$ cat config.mk
export PLATFORM = ihp-sg13g2
export DESIGN_NAME = mac_acc_ctrl
export DESIGN_NICKNAME = d
export VERILOG_FILES = /design/src/rtl/mac_acc_ctrl_pkg.sv /design/src/rtl/mac_acc_ctrl.sv
export SDC_FILE = /design/constraint.sdc
export NUM_CORES = 1
export LEC_CHECK = 0
export ABC_AREA = 1
export BUFFER_PORTS_ARGS = -buffer_cell sg13g2_buf_1
export CAP_MARGIN = 0
export CORE_MARGIN = 22
export CORE_UTILIZATION = 40
export CTS_CLUSTER_DIAMETER = 80
export DETAILED_ROUTE_END_ITERATION = 8
export PLACE_DENSITY = 0.73
export SETUP_SLACK_MARGIN = 0.5
export SYNTH_ARGS = -nofsm -noshare
export SYNTH_HDL_FRONTEND = slang
export SYNTH_SLANG_ARGS = --single-unit
$ cat constraint.sdc
create_clock -name clk -period 1.28 [get_ports clk]
set_input_delay 0.064 -clock clk [delete_from_list [all_inputs] [get_ports clk]]
set_output_delay 0.064 -clock clk [all_outputs]
set_load 0.05 [all_outputs]
$ cat src/rtl/mac_acc_ctrl_pkg.sv
// Shared widths, cfg bit positions and FSM encoding for the accumulator job sequencer.
package mac_acc_ctrl_pkg;

  localparam int unsigned MAC_MIN_WIDTH  = 8;
  localparam int unsigned MAC_ACC_WIDTH  = 4 * MAC_MIN_WIDTH;
  localparam int unsigned MAC_CONF_WIDTH = 3;
  localparam int unsigned LEN_WIDTH      = 16;
  localparam int unsigned LANES          = 4;
  localparam int unsigned DATA_WIDTH     = LANES * MAC_ACC_WIDTH;

  localparam int unsigned ACC_EN_BIT  = 2;
  localparam logic [1:0]  MODE_SINGLE = 2'b00;
  localparam logic [1:0]  MODE_QUAD   = 2'b10;

  typedef enum logic [2:0] {
    ST_IDLE = 3'd0,
    ST_LOAD = 3'd1,
    ST_RUN  = 3'd2,
    ST_CAP  = 3'd3,
    ST_RESP = 3'd4
  } state_t;

  typedef logic [MAC_CONF_WIDTH-1:0] cfg_t;
  typedef logic [LEN_WIDTH-1:0]      len_t;
  typedef logic [DATA_WIDTH-1:0]     data_t;

  function automatic logic cfg_acc(input cfg_t cfg);
    return cfg[ACC_EN_BIT];
  endfunction

endpackage

$ cat src/rtl/mac_acc_ctrl.sv
// Job sequencer for a 4-lane accumulator: loads cfg/init, gates accumulate per beat,
// captures the 128-bit result and holds it until the consumer takes it.
module mac_acc_ctrl
  import mac_acc_ctrl_pkg::*;
(
  input  logic                      clk,
  input  logic                      rst,
  input  logic                      cmd_valid,
  output logic                      cmd_ready,
  input  logic [MAC_CONF_WIDTH-1:0] cmd_cfg,
  input  logic [LEN_WIDTH-1:0]      cmd_len,
  input  logic [DATA_WIDTH-1:0]     cmd_init,
  input  logic                      in_valid,
  output logic                      in_ready,
  input  logic [DATA_WIDTH-1:0]     in_data,
  output logic                      mac_en,
  output logic                      mac_cset,
  output logic [MAC_CONF_WIDTH-1:0] mac_cfg,
  output logic [DATA_WIDTH-1:0]     mac_init,
  output logic [DATA_WIDTH-1:0]     mac_in,
  input  logic [DATA_WIDTH-1:0]     mac_out,
  output logic                      res_valid,
  input  logic                      res_ready,
  output logic [DATA_WIDTH-1:0]     res_data,
  output logic                      busy
);

  state_t state;
  len_t   cnt;
  logic   cmd_fire;
  logic   in_fire;
  logic   res_fire;
  logic   acc_mode;

  assign cmd_fire = cmd_valid & cmd_ready;
  assign in_fire  = in_valid & in_ready;
  assign res_fire = res_valid & res_ready;
  assign acc_mode = cfg_acc(mac_cfg);

  // Enable must track the accepted beat in the same cycle; the product stream passes straight through.
  assign mac_en = in_fire & acc_mode;
  assign mac_in = in_data;

  always_ff @(posedge clk) begin
    if (rst) begin
      state     <= ST_IDLE;
      cnt       <= '0;
      mac_cfg   <= '0;
      mac_init  <= '0;
      cmd_ready <= 1'b0;
      in_ready  <= 1'b0;
      mac_cset  <= 1'b0;
      res_valid <= 1'b0;
      res_data  <= '0;
      busy      <= 1'b0;
    end else begin
      unique case (state)
        ST_IDLE: begin
          cmd_ready <= 1'b1;
          if (cmd_fire) begin
            mac_cfg   <= cmd_cfg;
            mac_init  <= cmd_init;
            cnt       <= cmd_len;
            cmd_ready <= 1'b0;
            mac_cset  <= 1'b1;
            busy      <= 1'b1;
            state     <= ST_LOAD;
          end
        end
        ST_LOAD: begin
          mac_cset <= 1'b0;
          if (acc_mode && (cnt == '0)) begin
            state <= ST_CAP;
          end else begin
            in_ready <= 1'b1;
            state    <= ST_RUN;
          end
        end
        ST_RUN: begin
          if (in_fire) begin
            if (cnt != '0) cnt <= cnt - LEN_WIDTH'(1);
            // Mult-only jobs take exactly one beat regardless of length.
            if (!acc_mode || (cnt == LEN_WIDTH'(1))) begin
              in_ready <= 1'b0;
              state    <= ST_CAP;
            end
          end
        end
        ST_CAP: begin
          res_data  <= mac_out;
          res_valid <= 1'b1;
          state     <= ST_RESP;
        end
        ST_RESP: begin
          if (res_fire) begin
            res_valid <= 1'b0;
            busy      <= 1'b0;
            cmd_ready <= 1'b1;
            state     <= ST_IDLE;
          end
        end
        default: state <= ST_IDLE;
      endcase
    end
  end

endmodule

$ cat ihp-sg13g2_excerpts/config.mk
# Some lines of ihp-sg13g2/config.mk
# A value set with ?= is a default, which the design's own settings replace.
export DONT_USE_CELLS += \
sg13g2_lgcp_1 \
sg13g2_sighold \
sg13g2_slgcp_1 \
sg13g2_dfrbp_2
export CORE_MARGIN ?= 17.5
export PLACE_DENSITY ?= 0.65
export MIN_ROUTING_LAYER    ?= Metal2
export MAX_ROUTING_LAYER    ?= Metal5
$ cat ihp-sg13g2_excerpts/tech.lef
# Some lines of ihp-sg13g2/lef/sg13g2_tech.lef
LAYER Metal2
  TYPE ROUTING ;
  DIRECTION VERTICAL ;
  PITCH 0.48 ;
  WIDTH 0.20 ;
END Metal2
LAYER Metal3
  TYPE ROUTING ;
  DIRECTION HORIZONTAL ;
  PITCH 0.42 ;
  WIDTH 0.20 ;
END Metal3
LAYER Metal4
  TYPE ROUTING ;
  DIRECTION VERTICAL ;
  PITCH 0.48 ;
  WIDTH 0.20 ;
END Metal4
LAYER Metal5
  TYPE ROUTING ;
  DIRECTION HORIZONTAL ;
  PITCH 0.42 ;
  WIDTH 0.20 ;
END Metal5
# Some lines of ihp-sg13g2/lef/sg13g2_stdcell.lef
SITE CoreSite
  CLASS CORE ;
  SIZE 0.48 BY 3.78 ;
END CoreSite
$ cat ihp-sg13g2_excerpts/setRC.tcl
# Some lines of ihp-sg13g2/setRC.tcl
# kohm/um and pF/um, for estimates until the routed wires are extracted.
set_layer_rc -layer Metal2 -resistance 2.53519E-03 -capacitance 1.69121E-04
set_layer_rc -layer Metal3 -resistance 1.54329E-03 -capacitance 1.82832E-04
set_layer_rc -layer Metal4 -resistance 6.31424E-04 -capacitance 1.66454E-04
set_layer_rc -layer Metal5 -resistance 6.84051E-04 -capacitance 8.57431E-05
set_wire_rc -signal -resistance 2.07259E-03 -capacitance 1.73072E-04
set_wire_rc -clock -resistance 2.48603E-03 -capacitance 1.44812E-04
$ cat ihp-sg13g2_excerpts/cells.lib
/* An excerpt, not the whole library; the values are those that the flow read. Cells: for some kinds
   of gate, the type with the most instances after synthesis of run 1. It also covers part of the
   worst setup path after layout of run 1. Delay tables are given for some arcs of that path. Other
   cells, attributes and tables are omitted. */
/* ihp-sg13g2/lib/sg13g2_stdcell_typ_1p20V_25C.lib */
library (sg13g2_stdcell_typ_1p20V_25C) {
  delay_model : table_lookup;
  capacitive_load_unit (1,pf);
  leakage_power_unit : "1pW";
  time_unit : "1ns";
  voltage_unit : "1V";
  input_threshold_pct_fall : 50;
  input_threshold_pct_rise : 50;
  nom_temperature : 25;
  nom_voltage : 1.2;
  output_threshold_pct_fall : 50;
  output_threshold_pct_rise : 50;
  slew_lower_threshold_pct_fall : 20;
  slew_lower_threshold_pct_rise : 20;
  slew_upper_threshold_pct_fall : 80;
  slew_upper_threshold_pct_rise : 80;
  operating_conditions (sg13g2_stdcell_typ_1p20V_25C) {
    process : 1;
    temperature : 25;
    voltage : 1.2;
  }
  lu_table_template (TIMING_DELAY_7x7ds1) {
    variable_1 : input_net_transition;
    variable_2 : total_output_net_capacitance;
  }
  cell (sg13g2_a21oi_1) {
    area : 9.072;
    cell_leakage_power : 114.477;
    pin (Y) {
      direction : "output";
      function : "!((A1*A2)+B1)";
      max_capacitance : 0.3;
    }
    pin (A1) {
      direction : "input";
      capacitance : 0.00301392;
      rise_capacitance : 0.00298592;
      fall_capacitance : 0.00304192;
    }
    pin (A2) {
      direction : "input";
      capacitance : 0.00304949;
      rise_capacitance : 0.00309582;
      fall_capacitance : 0.00300316;
    }
    pin (B1) {
      direction : "input";
      capacitance : 0.00287829;
      rise_capacitance : 0.0029488;
      fall_capacitance : 0.00280779;
    }
  }
  cell (sg13g2_buf_1) {
    area : 7.2576;
    cell_leakage_power : 110.317;
    pin (X) {
      direction : "output";
      function : "A";
      max_capacitance : 0.3;
    }
    pin (A) {
      direction : "input";
      capacitance : 0.00226339;
      rise_capacitance : 0.00229273;
      fall_capacitance : 0.00223405;
    }
  }
  cell (sg13g2_dfrbpq_1) {
    area : 48.9888;
    cell_leakage_power : 510.516;
    pin (Q) {
      direction : "output";
      function : "IQ";
      max_capacitance : 0.3;
      timing () {
        related_pin : "CLK";
        timing_sense : non_unate;
        timing_type : rising_edge;
        cell_fall (TIMING_DELAY_7x7ds1) {
          index_1 ("0.0186, 0.0966, 0.174, 0.3294, 0.6408, 1.263, 2.5074");
          index_2 ("0.001, 0.0234, 0.039, 0.0648, 0.108, 0.18, 0.3");
          values ( \
            "0.154285, 0.209118, 0.243731, 0.300859, 0.396453, 0.555453, 0.820278", \
            "0.191894, 0.246853, 0.281603, 0.338701, 0.434144, 0.593605, 0.857955", \
            "0.217177, 0.272107, 0.306819, 0.363899, 0.459339, 0.618299, 0.883161", \
            "0.253708, 0.308658, 0.343414, 0.400468, 0.495945, 0.654813, 0.919667", \
            "0.304544, 0.359502, 0.394272, 0.451322, 0.546755, 0.705678, 0.97054", \
            "0.373717, 0.428682, 0.463415, 0.520528, 0.615938, 0.774976, 1.03977", \
            "0.460282, 0.51517, 0.549932, 0.607023, 0.702482, 0.861511, 1.12629" \
          );
        }
      }
    }
    pin (CLK) {
      direction : "input";
      capacitance : 0.00276968;
      rise_capacitance : 0.00296935;
      fall_capacitance : 0.00253673;
    }
    pin (D) {
      direction : "input";
      capacitance : 0.00141962;
      rise_capacitance : 0.00140953;
      fall_capacitance : 0.00142972;
    }
    pin (RESET_B) {
      direction : "input";
      capacitance : 0.00508666;
      rise_capacitance : 0.00509659;
      fall_capacitance : 0.00507838;
    }
    ff (IQ,IQN) {
      clear : "RESET_B'";
      clocked_on : "CLK";
      next_state : "D";
    }
  }
  cell (sg13g2_inv_1) {
    area : 5.4432;
    cell_leakage_power : 63.0032;
    pin (Y) {
      direction : "output";
      function : "!(A)";
      max_capacitance : 0.3;
      timing () {
        related_pin : "A";
        timing_sense : negative_unate;
        timing_type : combinational;
        cell_rise (TIMING_DELAY_7x7ds1) {
          index_1 ("0.0186, 0.0966, 0.174, 0.3294, 0.6408, 1.263, 2.5074");
          index_2 ("0.001, 0.0234, 0.039, 0.0648, 0.108, 0.18, 0.3");
          values ( \
            "0.0205647, 0.0848969, 0.128137, 0.199515, 0.318905, 0.518173, 0.849492", \
            "0.0398334, 0.127379, 0.172342, 0.243951, 0.363448, 0.563548, 0.894211", \
            "0.0494593, 0.16103, 0.211237, 0.285953, 0.405855, 0.604919, 0.93662", \
            "0.06145, 0.213087, 0.276414, 0.363301, 0.491278, 0.693125, 1.02497", \
            "0.0755205, 0.288689, 0.374069, 0.487653, 0.64212, 0.86334, 1.20383", \
            "0.0904964, 0.386189, 0.508826, 0.663145, 0.869187, 1.1435, 1.52963", \
            "0.103076, 0.507299, 0.680755, 0.904929, 1.19043, 1.56201, 2.05537" \
          );
        }
      }
    }
    pin (A) {
      direction : "input";
      capacitance : 0.00286745;
      rise_capacitance : 0.0029192;
      fall_capacitance : 0.00281571;
    }
  }
  cell (sg13g2_nor2b_1) {
    area : 9.072;
    pin (Y) {
      direction : "output";
      function : "!(A+!B_N)";
      max_capacitance : 0.3;
      timing () {
        related_pin : "A";
        timing_sense : negative_unate;
        timing_type : combinational;
        cell_rise (TIMING_DELAY_7x7ds1) {
          index_1 ("0.0186, 0.0966, 0.174, 0.3294, 0.6408, 1.263, 2.5074");
          index_2 ("0.001, 0.0234, 0.039, 0.0648, 0.108, 0.18, 0.3");
          values ( \
            "0.035322, 0.168088, 0.258256, 0.406608, 0.655046, 1.06863, 1.75833", \
            "0.0582541, 0.20336, 0.293643, 0.442558, 0.691437, 1.1055, 1.79641", \
            "0.0706163, 0.236802, 0.328509, 0.477004, 0.725775, 1.13966, 1.83025", \
            "0.0874777, 0.29499, 0.396034, 0.549591, 0.798989, 1.21307, 1.90281", \
            "0.110197, 0.382883, 0.507566, 0.682776, 0.945476, 1.363, 2.05223", \
            "0.139934, 0.503086, 0.664438, 0.88547, 1.19399, 1.64713, 2.34657", \
            "0.178388, 0.659803, 0.878622, 1.17002, 1.56731, 2.11396, 2.89765" \
          );
        }
      }
    }
    pin (A) {
      direction : "input";
      capacitance : 0.00292348;
      rise_capacitance : 0.00299738;
      fall_capacitance : 0.00284958;
    }
    pin (B_N) {
      direction : "input";
      capacitance : 0.00226593;
      rise_capacitance : 0.00229613;
      fall_capacitance : 0.00223574;
    }
  }
  cell (sg13g2_o21ai_1) {
    area : 9.072;
    cell_leakage_power : 126.64;
    pin (Y) {
      direction : "output";
      function : "!((A1+A2)*B1)";
      max_capacitance : 0.3;
    }
    pin (A1) {
      direction : "input";
      capacitance : 0.00337155;
      rise_capacitance : 0.00346418;
      fall_capacitance : 0.00327892;
    }
    pin (A2) {
      direction : "input";
      capacitance : 0.0033406;
      rise_capacitance : 0.00352754;
      fall_capacitance : 0.00315366;
    }
    pin (B1) {
      direction : "input";
      capacitance : 0.00320963;
      rise_capacitance : 0.00329962;
      fall_capacitance : 0.00311964;
    }
  }
}
### Use of the excerpt's cells after synthesis of run 1

Instances and area
* a21oi_1: count 290, area 2630.9 µm²
* dfrbpq_1: count 283, area 13863.8 µm²
* inv_1: count 279, area 1518.7 µm²
* o21ai_1: count 266, area 2413.2 µm²
* buf_1: count 215, area 1560.4 µm²
* nor2b_1: count 11, area 99.8 µm²
* other types (22): count 126, area 1271.8 µm²
* total: count 1470, area 23358.5 µm²

### Cell delays on the worst setup path of the routed design of run 1

Loads are pin plus wire capacitance. Wire resistance can move a delay away from a plain table lookup.

* path type: register to register
* clock arrival at the launching flip-flop: 0.3052 ns

Arc by arc
* dfrbpq_1: timing arc CLK to Q, transitions rise to fall, input wire delay 0.0000 ns, input transition 0.0266 ns, output load 0.0167 pF, arc delay 0.1965 ns, arrival at the output 0.5017 ns
* inv_1: timing arc A to Y, transitions fall to rise, input wire delay 0.0002 ns, input transition 0.0592 ns, output load 0.0199 pF, arc delay 0.0950 ns, arrival at the output 0.5969 ns
* nand2b_1: timing arc B to Y, transitions rise to fall, input wire delay 0.0002 ns, input transition 0.0935 ns, output load 0.0143 pF, arc delay 0.1234 ns, arrival at the output 0.7206 ns
* inv_1: timing arc A to Y, transitions fall to rise, input wire delay 0.0000 ns, input transition 0.0989 ns, output load 0.0092 pF, arc delay 0.0725 ns, arrival at the output 0.7932 ns
* nand2_1: timing arc A to Y, transitions rise to fall, input wire delay 0.0001 ns, input transition 0.0580 ns, output load 0.0067 pF, arc delay 0.0678 ns, arrival at the output 0.8611 ns
* nor2b_1: timing arc A to Y, transitions fall to rise, input wire delay 0.0001 ns, input transition 0.0544 ns, output load 0.0059 pF, arc delay 0.0762 ns, arrival at the output 0.9374 ns
* nand4_1: timing arc A to Y, transitions rise to fall, input wire delay 0.0000 ns, input transition 0.0707 ns, output load 0.0166 pF, arc delay 0.2027 ns, arrival at the output 1.1401 ns
* a21oi_1: timing arc A1 to Y, transitions fall to rise, input wire delay 0.0004 ns, input transition 0.2230 ns, output load 0.0096 pF, arc delay 0.1541 ns, arrival at the output 1.2946 ns
* nand4_1: timing arc A to Y, transitions rise to fall, input wire delay 0.0001 ns, input transition 0.1139 ns, output load 0.0095 pF, arc delay 0.1595 ns, arrival at the output 1.4542 ns
* nand2_1: timing arc A to Y, transitions fall to rise, input wire delay 0.0002 ns, input transition 0.1446 ns, output load 0.0080 pF, arc delay 0.0815 ns, arrival at the output 1.5358 ns
* nor2_1: timing arc A to Y, transitions rise to fall, input wire delay 0.0001 ns, input transition 0.0633 ns, output load 0.0036 pF, arc delay 0.0474 ns, arrival at the output 1.5834 ns

* data arrival time: 1.5834 ns
* required time: 1.4725 ns
* path slack: -0.1109 ns

==> results of run 1 <==
-- where the power goes --
group          switching, mW  internal (mW)
Sequential             0.973           14.5
Clock                   3.03           5.23
Combinational           7.70           6.59
-- tightest hold or removal path, cell delays in order --
cell and delay [ns]:
buf_1 0.06, a21oi_1 0.07, nor2_1 0.05, a21oi_2 0.04, nor2_1 0.03
-- stage by stage --
stage	hold slack [ns]	util, %	TNS (ns)	power, mW
global placement	0.128	51.5	-0.00957	23.0
floorplan	0.181	-	0	22.0
finish	0.0328	75.5	-1.12	38.0
CTS	-0.00333	69.9	-0.121	34.4
detailed placement	0.128	51.5	-0.604	23.2
global route	0.00276	75.5	-4.06	38.9
-- how the worst max path moves through the flow --
| stage | start | end | slack [ns] | depth (start not counted) |
|---|---|---|---|---|
| floorplan | cnt[0]$_SDFFE_PP0P_ | cnt[1]$_SDFFE_PP0P_ | 0.06 | 10 |
| global placement | cnt[0]$_SDFFE_PP0P_ | cnt[7]$_SDFFE_PP0P_ | -0.005 | 9 |
| detailed placement | cnt[0]$_SDFFE_PP0P_ | cnt[8]$_SDFFE_PP0P_ | -0.09 | 8 |
| CTS | cnt[0]$_SDFFE_PP0P_ | cnt[8]$_SDFFE_PP0P_ | -0.03 | 8 |
| global route | cnt[10]$_SDFFE_PP0P_ | in_ready$_SDFFE_PP0P_ | -0.18 | 10 |
| finish | cnt[10]$_SDFFE_PP0P_ | in_ready$_SDFFE_PP0P_ | -0.11 | 10 |
-- layout by cell type (no fill, tap or decap), types with 17 or more instances in the layout --
cell type,count
buf_8,108
dlygate4sd3_1,250
buf_16,162
dfrbpq_1,258
a21oi_1,179
inv_1,272
nor2_1,17
buf_1,622
tiehi,283
buf_2,27
a21oi_2,121
nor2_2,19
o21ai_1,266
dfrbpq_2,25
-- layer usage --
layer	up-vias	track usage, %	wire, um
Metal1	7043	-	-
Metal4	30	2.75	17300
Metal2	8379	37.4	52200
Metal3	1685	19.3	39900
Metal5	-	0.0677	171
-- state kept, by name, summed over array words and instances, names as in the netlist --
register / flops
res_valid: 1
mac_init: 128
mac_cset: 1
in_ready: 1
state: 3
busy: 1
mac_cfg: 3
cmd_ready: 1
res_data: 128
cnt: 16
-- cells by family after synthesis --
group | synth area share (%)
compound gates | 22.4
xor+xnor | 0.373
buf+inv | 14.0
flops | 59.4
other cells | 0.0311
simple gates | 3.92
-- repair_timing --
action	in CTS	in global routing
pin swaps	87	110
setup endpoints to repair	546	548
hold buffers	249	1
hold endpoints to repair	250	1
resized for setup	380	360
setup buffers	64	75
-- layout make-up --
class | count | area share (%)
antenna | 1 | 0.0125
clock buffer | 51 | 4.83
clock inverter | 2 | 0.0376
inverter | 280 | 3.60
multi-input combinational | 680 | 16.0
sequential | 283 | 32.0
tie | 283 | 4.73
timing repair buffer | 1130 | 38.7
==> impl_metrics.py, run 1 <==
metrics = {
    "run_status": {
        "status": "complete, but fails checks",
        "violations": "setup timing",
    },
    "synth": {
        "synth_common_cells": "290 x a21oi_1, 283 x dfrbpq_1, 279 x inv_1",
        "synth.lib_cells_used.distinct": 28,
        "synth_ff_type": "dfrbpq_1",
        "synthCells": 1470,
        "yosysSeqAreaShare_pct": 59.4,
        "synth.area.top_cells": "dfrbpq_1 59%, a21oi_1 11%, o21ai_1 10%",
        "synth.avg_cell_area_um2": 15.9,
        "yosysMostFrequentCell": "a21oi_1",
        "yosys_warnings": 1,
        "synth_top_area_share_pct": 59.4,
        "yosys.area.top_type": "dfrbpq_1",
        "synth_area_um2": 23400,
        "ys_ff_latch": 283,
    },
    "setup_path": {
        "cpPeakStageDelay_ns": 0.20,
        "cp.arrival_ns": 1.58,
        "cp_slowest_cell": "dfrbpq_1",
        "crit_chain": "inv_1, nand2b_1, inv_1, nand2_1, nor2b_1, nand4_1, a21oi_1, nand4_1, nand2_1, nor2_1",
        "worstPathMaxFanout": 3,
        "crit_required_ns": 1.47,
        "crit_type": "reg -> reg",
        "reg2reg_slack_ns": -0.11,
        "crit_buf_inv": 2,
        "r2r-end": "in_ready$_SDFFE_PP0P_",
        "r2r-start": "cnt[10]$_SDFFE_PP0P_",
        "worstSetupEndpointType": "register",
        "worstRegToRegCells": 10,
        "critPathTopFamily": "simple AND/OR/NAND/NOR gates",
        "startpoint_type": "register",
    },
    "placement": {
        "dp_slack_ns": -0.0878,
        "portBuffers": 544,
        "placed_area_um2": 29600,
        "dp_hpwl_um": 55000,
        "dp.cells": 2267,
        "gp_congestion": 0.628,
    },
    "sta": {
        "setup_viol": 24,
        "slew_headroom_pct": 88.9,
        "skew_ns": 0.0131,
        "max_freq_mhz": 719,
        "rsz0062_at_grt": "yes",
        "drv_fanout": 0,
        "slew_viol_final": 0,
        "fin_crit_sh_pct": 109,
        "layout_setup_ws_ns": -0.111,
        "period_minus_slack_ns": 1.39,
        "finalHoldViolations": 0,
        "tightest_slew_ns": 0.277,
    },
    "die": {
        "row_count": 63,
        "core_area_um2": 57500,
        "num_tap_cells": 0,
        "die_h_um": 286,
        "io_pins": 801,
        "dieArea_um2": 81600,
        "initial_core_util_pct": 40.6,
        "die_w_um": 286,
    },
    "min_path": {
        "hp-start": "cmd_len[4]",
        "hp-class": "in -> reg",
        "min_to": "cnt[4]$_SDFFE_PP0P_",
        "hold_depth": 5,
    },
    "global_routing": {
        "grt_pass1_wl_um": 130000,
        "grt_max_degree": 9,
        "track_usage_pct": 14.3,
        "overflow": 0,
        "antenna_found_initial": 0,
        "grt_pass1_vias": 15400,
    },
    "clock_network": {
        "cts.sinks": 283,
        "numCtsBuffers": 46,
        "path_clk_slew_ns": 0.03,
        "cts-htree-levels": 3,
        "root_buffer": "buf_8",
        "clock_path_buffers": 3,
        "clk_latency_ns": 0.31,
        "cts_tree": "done",
    },
    "routing": {
        "wirelength_um": 110000,
        "vias": 17100,
        "drt-wirelength-per-cell_um": 40.4,
        "via_per_inst": 6.32,
        "drc": 0,
        "drt.antenna.violating_nets": 0,
        "initialDrtViolationCount": 1911,
        "dr.pass1.iters": 5,
    },
    "layout": {
        "stdcell_count": 2710,
        "final_area_um2": 43400,
        "multi_input_area_um2": 6960,
        "drive_gt1_share_pct": 18.8,
        "area_delta_synth_final_pct": 85.9,
        "fill_cells": 1812,
        "seq_area_um2": 13900,
        "num-nets-final": 3112,
    },
    "power": {
        "ir_worst_vdd_mv": 9.40,
        "p_leak_nw": 1460,
        "powerDensity_nw_per_um2": 875,
    },
    "job": {
        "maxCapViolations": 0,
    },
}
No activity file was read; power rests on OpenSTA's default activity.
==> run 2: changes to the inputs <==
Settings changed: PLACE_DENSITY 0.73 to 0.7.
Clock period 1.28 ns to 1.7 ns, I/O delays scaled along.
==> run 2 against run 1 <==
The flow now finishes without violations. Final cell count decreased by 4.6%. Final area down 16%. Global-route usage fell by 2.6 points. Highest routed layer unchanged. Via count shrank 18%. Largest cell class is now flip-flops and latches. Core utilization shrank 12 points. Register-to-register slack better by 0.48 ns. Setup slack gained 0.48 ns. Maximum frequency rose by 4.2%. First-iteration DRC count decreased by 50%.
==> impl_metrics.py, run 2 (synthesis results as in run 1) <==
metrics = {
    "global_routing": {
        "antenna_found_initial": 0,
        "grt_pass1_vias": 13800,
        "grt_pass1_wl_um": 108000,
        "grt_max_degree": 9,
        "overflow": 0,
        "track_usage_pct": 11.7,
    },
    "layout": {
        "most-common-layout-cells": "667 x buf_1, 283 x tiehi, 281 x a21oi_1, 276 x inv_1, 272 x dfrbpq_1",
        "drive_gt1_share_pct": 8.51,
        "top_regs": "mac_init x128, res_data x128, cnt x16",
        "num-nets-final": 2989,
        "final_common_cell": "buf_1",
        "fill_cells": 2609,
        "diodes": 0,
        "area_delta_synth_final_pct": 55.4,
    },
    "sta": {
        "slew_viol_final": 0,
        "slew_headroom_pct": 88.6,
        "layout_setup_ws_ns": 0.365,
        "finalHoldViolations": 0,
        "totalNegativeSetupSlack_ns": 0,
        "max_freq_mhz": 749,
        "fin_hold_ws_ns": 0.0232,
        "drv_fanout": 0,
        "tightest_slew_ns": 0.286,
        "fin_crit_sh_pct": 78.5,
        "setup_viol": 0,
        "skew_ns": 0.0118,
        "period_minus_slack_ns": 1.34,
        "rsz0062_at_grt": "yes",
    },
    "routing": {
        "initialDrtViolationCount": 949,
        "dr.pass1.iters": 5,
        "via_per_inst": 5.45,
        "routed.top_layer": "Metal5",
        "wl_metal3_um": 35900,
        "vias": 14100,
        "wl_metal2_um": 36800,
        "metal4_wirelength_um": 4630,
        "drt-wirelength-per-cell_um": 30.0,
        "drt.antenna.violating_nets": 0,
        "wirelength_um": 77500,
        "drc": 0,
    },
    "setup_path": {
        "cp_slowest_cell": "dfrbpq_2",
        "cpPeakStageDelay_ns": 0.18,
        "worstSetupEndpointType": "register",
        "reg2reg_slack_ns": 0.36,
        "crit_chain": "nor2_2, buf_1, buf_1, buf_1, buf_2, nor2b_1, nand4_1, buf_1, a22oi_1, a21oi_1, nor2_1",
        "crit_required_ns": 1.88,
        "cp.arrival_ns": 1.51,
        "startpoint_type": "register",
        "crit_type": "reg -> reg",
        "worstPathMaxFanout": 2,
        "cpMostUsedCell": "buf_1",
    },
    "power": {
        "ir_worst_vdd_mv": 24.4,
        "powerDensity_nw_per_um2": 678,
        "p_leak_nw": 1660,
    },
    "placement": {
        "dp_slack_ns": 0.116,
        "dp_hpwl_um": 53800,
        "gp_congestion": 0.645,
        "portBuffers": 544,
    },
    "die": {
        "initial_core_util_pct": 40.6,
        "row_count": 63,
        "die_h_um": 286,
        "dieArea_um2": 81600,
        "num_tap_cells": 0,
        "die_w_um": 286,
        "io_pins": 801,
        "core_area_um2": 57500,
    },
    "clock_network": {
        "clock_path_buffers": 3,
        "numCtsBuffers": 45,
        "cts.sinks": 283,
        "clk_latency_ns": 0.31,
        "cts-htree-levels": 3,
        "path_clk_slew_ns": 0.03,
        "root_buffer": "buf_8",
        "cts_tree": "done",
    },
    "job": {
        "maxCapViolations": 0,
    },
    "run_status": {
        "status": "finished, final reports clean",
    },
    "min_path": {
        "hp-class": "in -> reg",
    },
}
## run 2: changes by cell type in the layout (fill, tap and decap cells not counted), sizes merged
cell / change
buf: -118
inv: -1
antennanp: -1
dlygate4sd3: -5
## run 2: power by group
group	internal, mW	switching [mW]
Sequential	10.9	0.535
Combinational	2.58	4.74
Clock	3.84	2.02
## run 2: layout make-up
class,instances,area [um2],share of cell area (%)
Sequential cell,283,13900,38.2
Timing Repair Buffer,1008,10400,28.6
Multi-Input combinational cell,680,6370,17.5
Tie cell,283,2050,5.66
Clock buffer,50,2050,5.65
Inverter,280,1550,4.26
Clock inverter,1,7.26,0.0200
## run 2: per-layer routing
metal,vias up,global-route usage [%]
Metal1,6785,-
Metal4,16,0.964
Metal2,6586,27.2
Metal5,-,0
Metal3,699,19.5
## run 2: final timing paths
check,from,end,cells past startpoint
max,cnt[2]$_SDFFE_PP0P_,in_ready$_SDFFE_PP0P_,11
min,cmd_init[17],mac_init[17]$_SDFFE_PP0P_,3
max reg2reg,cnt[2]$_SDFFE_PP0P_,in_ready$_SDFFE_PP0P_,11
min reg2reg,mac_init[23]$_SDFFE_PP0P_,mac_init[23]$_SDFFE_PP0P_,2
## run 2: stage by stage
| stage | cells | power (mW) | util (%) | cell area, um2 |
|---|---|---|---|---|
| final | 2585 | 24.6 | 63.1 | 36300 |
| after global routing | 2585 | 25.4 | 63.1 | 36300 |
| after floorplan | 1752 | 15.7 | - | 25400 |
| after global placement | 2235 | 16.9 | 50.3 | 28900 |
| after CTS | 2558 | 23.6 | 61.5 | 35300 |
| after detailed placement | 2235 | 17.0 | 50.3 | 28900 |
## run 2: worst max-delay path: cells and delay by family, from the launching register on
kind	cells	cell delay, ns
AOI/OAI and AO/OA	2	0.19
buffers and inverters	5	0.41
and+or+nand+nor	4	0.41
DFF	1	0.18
## run 2: timing repair
item / in CTS / in global routing
resized for setup: 40 / 153
hold buffers: 245 / 0
endpoints found under the hold margin: 245 / 0
pin swaps: 8 / 46
setup buffers: 27 / 27
setup endpoints to repair: 180 / 195
==> run 3: changes to the inputs <==
Clock period 1.7 ns to 1.3 ns, I/O delays scaled along.
==> run 3 against run 2 <==
The run now ends with setup timing unresolved. Sequential power up 32%. Count of clock-buffer cells in the layout unchanged. Sequential share of layout area down 5.5 points. Critical path depth down 1. Clock skew down 0.0046 ns. Largest cell class is now buffers.
==> impl_metrics.py, run 3 (synthesis results as in run 1) <==
metrics = {
    "run_status": {
        "status": "complete, but fails checks",
        "violations": "setup timing",
    },
    "clock_network": {
        "cts.sinks": 283,
        "clock_path_buffers": 3,
        "path_clk_slew_ns": 0.03,
        "clk_latency_ns": 0.30,
        "cts_tree": "done",
        "numCtsBuffers": 45,
        "root_buffer": "buf_8",
        "cts-htree-levels": 3,
    },
    "setup_path": {
        "worstRegToRegCells": 10,
        "crit_type": "reg -> reg",
        "r2r-end": "res_data[60]$_SDFFE_PP0P_",
        "cpPeakStageDelay_ns": 0.22,
        "worstPathMaxFanout": 8,
        "r2r-start": "state[0]$_SDFFE_PP0P_",
        "crit_chain": "buf_8, buf_8, nand3_1, buf_8, buf_16, buf_16, buf_16, buf_1, o21ai_1, a21oi_1",
        "startpoint_type": "register",
        "cp.arrival_ns": 1.50,
        "crit_required_ns": 1.47,
        "worstSetupEndpointType": "register",
        "reg2reg_slack_ns": -0.03,
        "cp_slowest_cell": "dfrbpq_2",
    },
    "routing": {
        "initialDrtViolationCount": 1822,
        "vias": 16600,
        "wirelength_um": 103000,
        "drc": 0,
        "wl_metal2_um": 47000,
        "drt.antenna.violating_nets": 0,
        "drt-wirelength-per-cell_um": 38.3,
        "metal4_wirelength_um": 10900,
        "dr.pass1.iters": 7,
        "wl_metal3_um": 44800,
        "via_per_inst": 6.15,
    },
    "die": {
        "num_tap_cells": 0,
        "initial_core_util_pct": 40.6,
        "core_area_um2": 57500,
        "die_h_um": 286,
        "io_pins": 801,
        "row_count": 63,
        "die_w_um": 286,
        "dieArea_um2": 81600,
    },
    "sta": {
        "finalHoldViolations": 0,
        "drv_fanout": 0,
        "layout_setup_ws_ns": -0.0312,
        "slew_viol_final": 0,
        "period_minus_slack_ns": 1.33,
        "skew_ns": 0.00715,
        "tightest_slew_ns": 0.261,
        "rsz0062_at_grt": "yes",
        "fin_crit_sh_pct": 102,
        "max_freq_mhz": 751,
        "setup_viol": 7,
        "slew_headroom_pct": 89.6,
    },
    "power": {
        "powerDensity_nw_per_um2": 850,
        "p_leak_nw": 1490,
        "ir_worst_vdd_mv": 32.2,
    },
    "layout": {
        "stdcell_count": 2699,
        "most-common-layout-cells": "441 x buf_1, 283 x tiehi, 275 x dfrbpq_1, 271 x inv_1, 266 x o21ai_1",
        "diodes": 0,
        "fill_cells": 1921,
        "seq_area_um2": 13900,
        "num-nets-final": 3103,
        "drive_gt1_share_pct": 23.4,
        "multi_input_area_um2": 6830,
        "top_regs": "mac_init x128, res_data x128, cnt x16",
        "final_common_cell": "buf_1",
        "area_delta_synth_final_pct": 81.6,
        "final_area_um2": 42400,
    },
    "global_routing": {
        "grt_pass1_wl_um": 128000,
        "antenna_found_initial": 0,
        "track_usage_pct": 13.9,
        "grt_max_degree": 9,
        "overflow": 0,
        "grt_pass1_vias": 15400,
    },
    "min_path": {
        "min_to": "mac_init[47]$_SDFFE_PP0P_",
        "hold_depth": 3,
        "hp-class": "in -> reg",
        "hp-start": "cmd_init[47]",
    },
    "placement": {
        "placed_area_um2": 29600,
        "dp_hpwl_um": 53600,
        "portBuffers": 544,
        "gp_congestion": 0.639,
        "dp_slack_ns": 0.0352,
        "dp.cells": 2269,
    },
    "job": {
        "maxCapViolations": 0,
    },
}
## run 3: power by group
group	total, mW	switching, mW	internal (mW)
combinational	13.1	7.21	5.86
sequential	15.1	0.884	14.2
clock	7.86	2.83	5.03
## run 3: how the worst max path moves through the flow
stage	from	endpoint	slack, ns	depth (start not counted)
2_1_floorplan	cnt[0]$_SDFFE_PP0P_	cnt[1]$_SDFFE_PP0P_	0.08	10
4_1_cts	cnt[1]$_SDFFE_PP0P_	cnt[7]$_SDFFE_PP0P_	0.04	9
5_1_grt	state[0]$_SDFFE_PP0P_	res_data[60]$_SDFFE_PP0P_	-0.10	10
3_5_place_dp	cnt[5]$_SDFFE_PP0P_	cnt[10]$_SDFFE_PP0P_	0.04	9
3_3_place_gp	cnt[5]$_SDFFE_PP0P_	cnt[10]$_SDFFE_PP0P_	0.06	9
6_report	state[0]$_SDFFE_PP0P_	res_data[60]$_SDFFE_PP0P_	-0.03	10
## run 3: timing repair
| item | 4_1_cts | 5_1_grt |
|---|---|---|
| gates resized for setup | 517 | 230 |
| setup buffers | 66 | 54 |
| hold buffers | 259 | 0 |
| endpoints found under the hold margin | 259 | 0 |
| pin swaps | 88 | 100 |
| endpoints found under the setup margin | 407 | 440 |
| cloned | 0 | 0 |
## run 3: metrics by stage
step	power (mW)	TNS (ns)	hold slack, ns	utilization, %
floorplan	21.7	0	0.182	-
global placement	22.5	0	0.130	51.4
detailed placement	22.7	0	0.130	51.4
CTS	33.9	0	0.00269	70.6
global route	36.9	-1.32	0.00609	73.8
finish	36.0	-0.0651	0.0384	73.8
## run 3: layout make-up
cell class	count	share of cell area, %
tie cells	283	4.84
clock buffers	50	4.83
repair buffers	1122	37.8
clock inverters	1	0.0171
inverters	280	3.64
flip-flops and latches	283	32.7
multi-input cells	680	16.1
## run 3: worst max-delay path: cells and delay by family, from the launching register on
| family | cells | cell delay, ns |
|---|---|---|
| flops | 1 | 0.22 |
| simple gates | 1 | 0.11 |
| buf+inv | 7 | 0.62 |
| compound gates | 2 | 0.21 |
## run 3: per-layer routing
metal	GRT usage [%]	part of all wire, %	up-vias
Metal4	1.16	11	66
Metal5	0.228	0.69	-
Metal3	22.2	43	1409
Metal1	-	-	7028
Metal2	33.4	45	8083
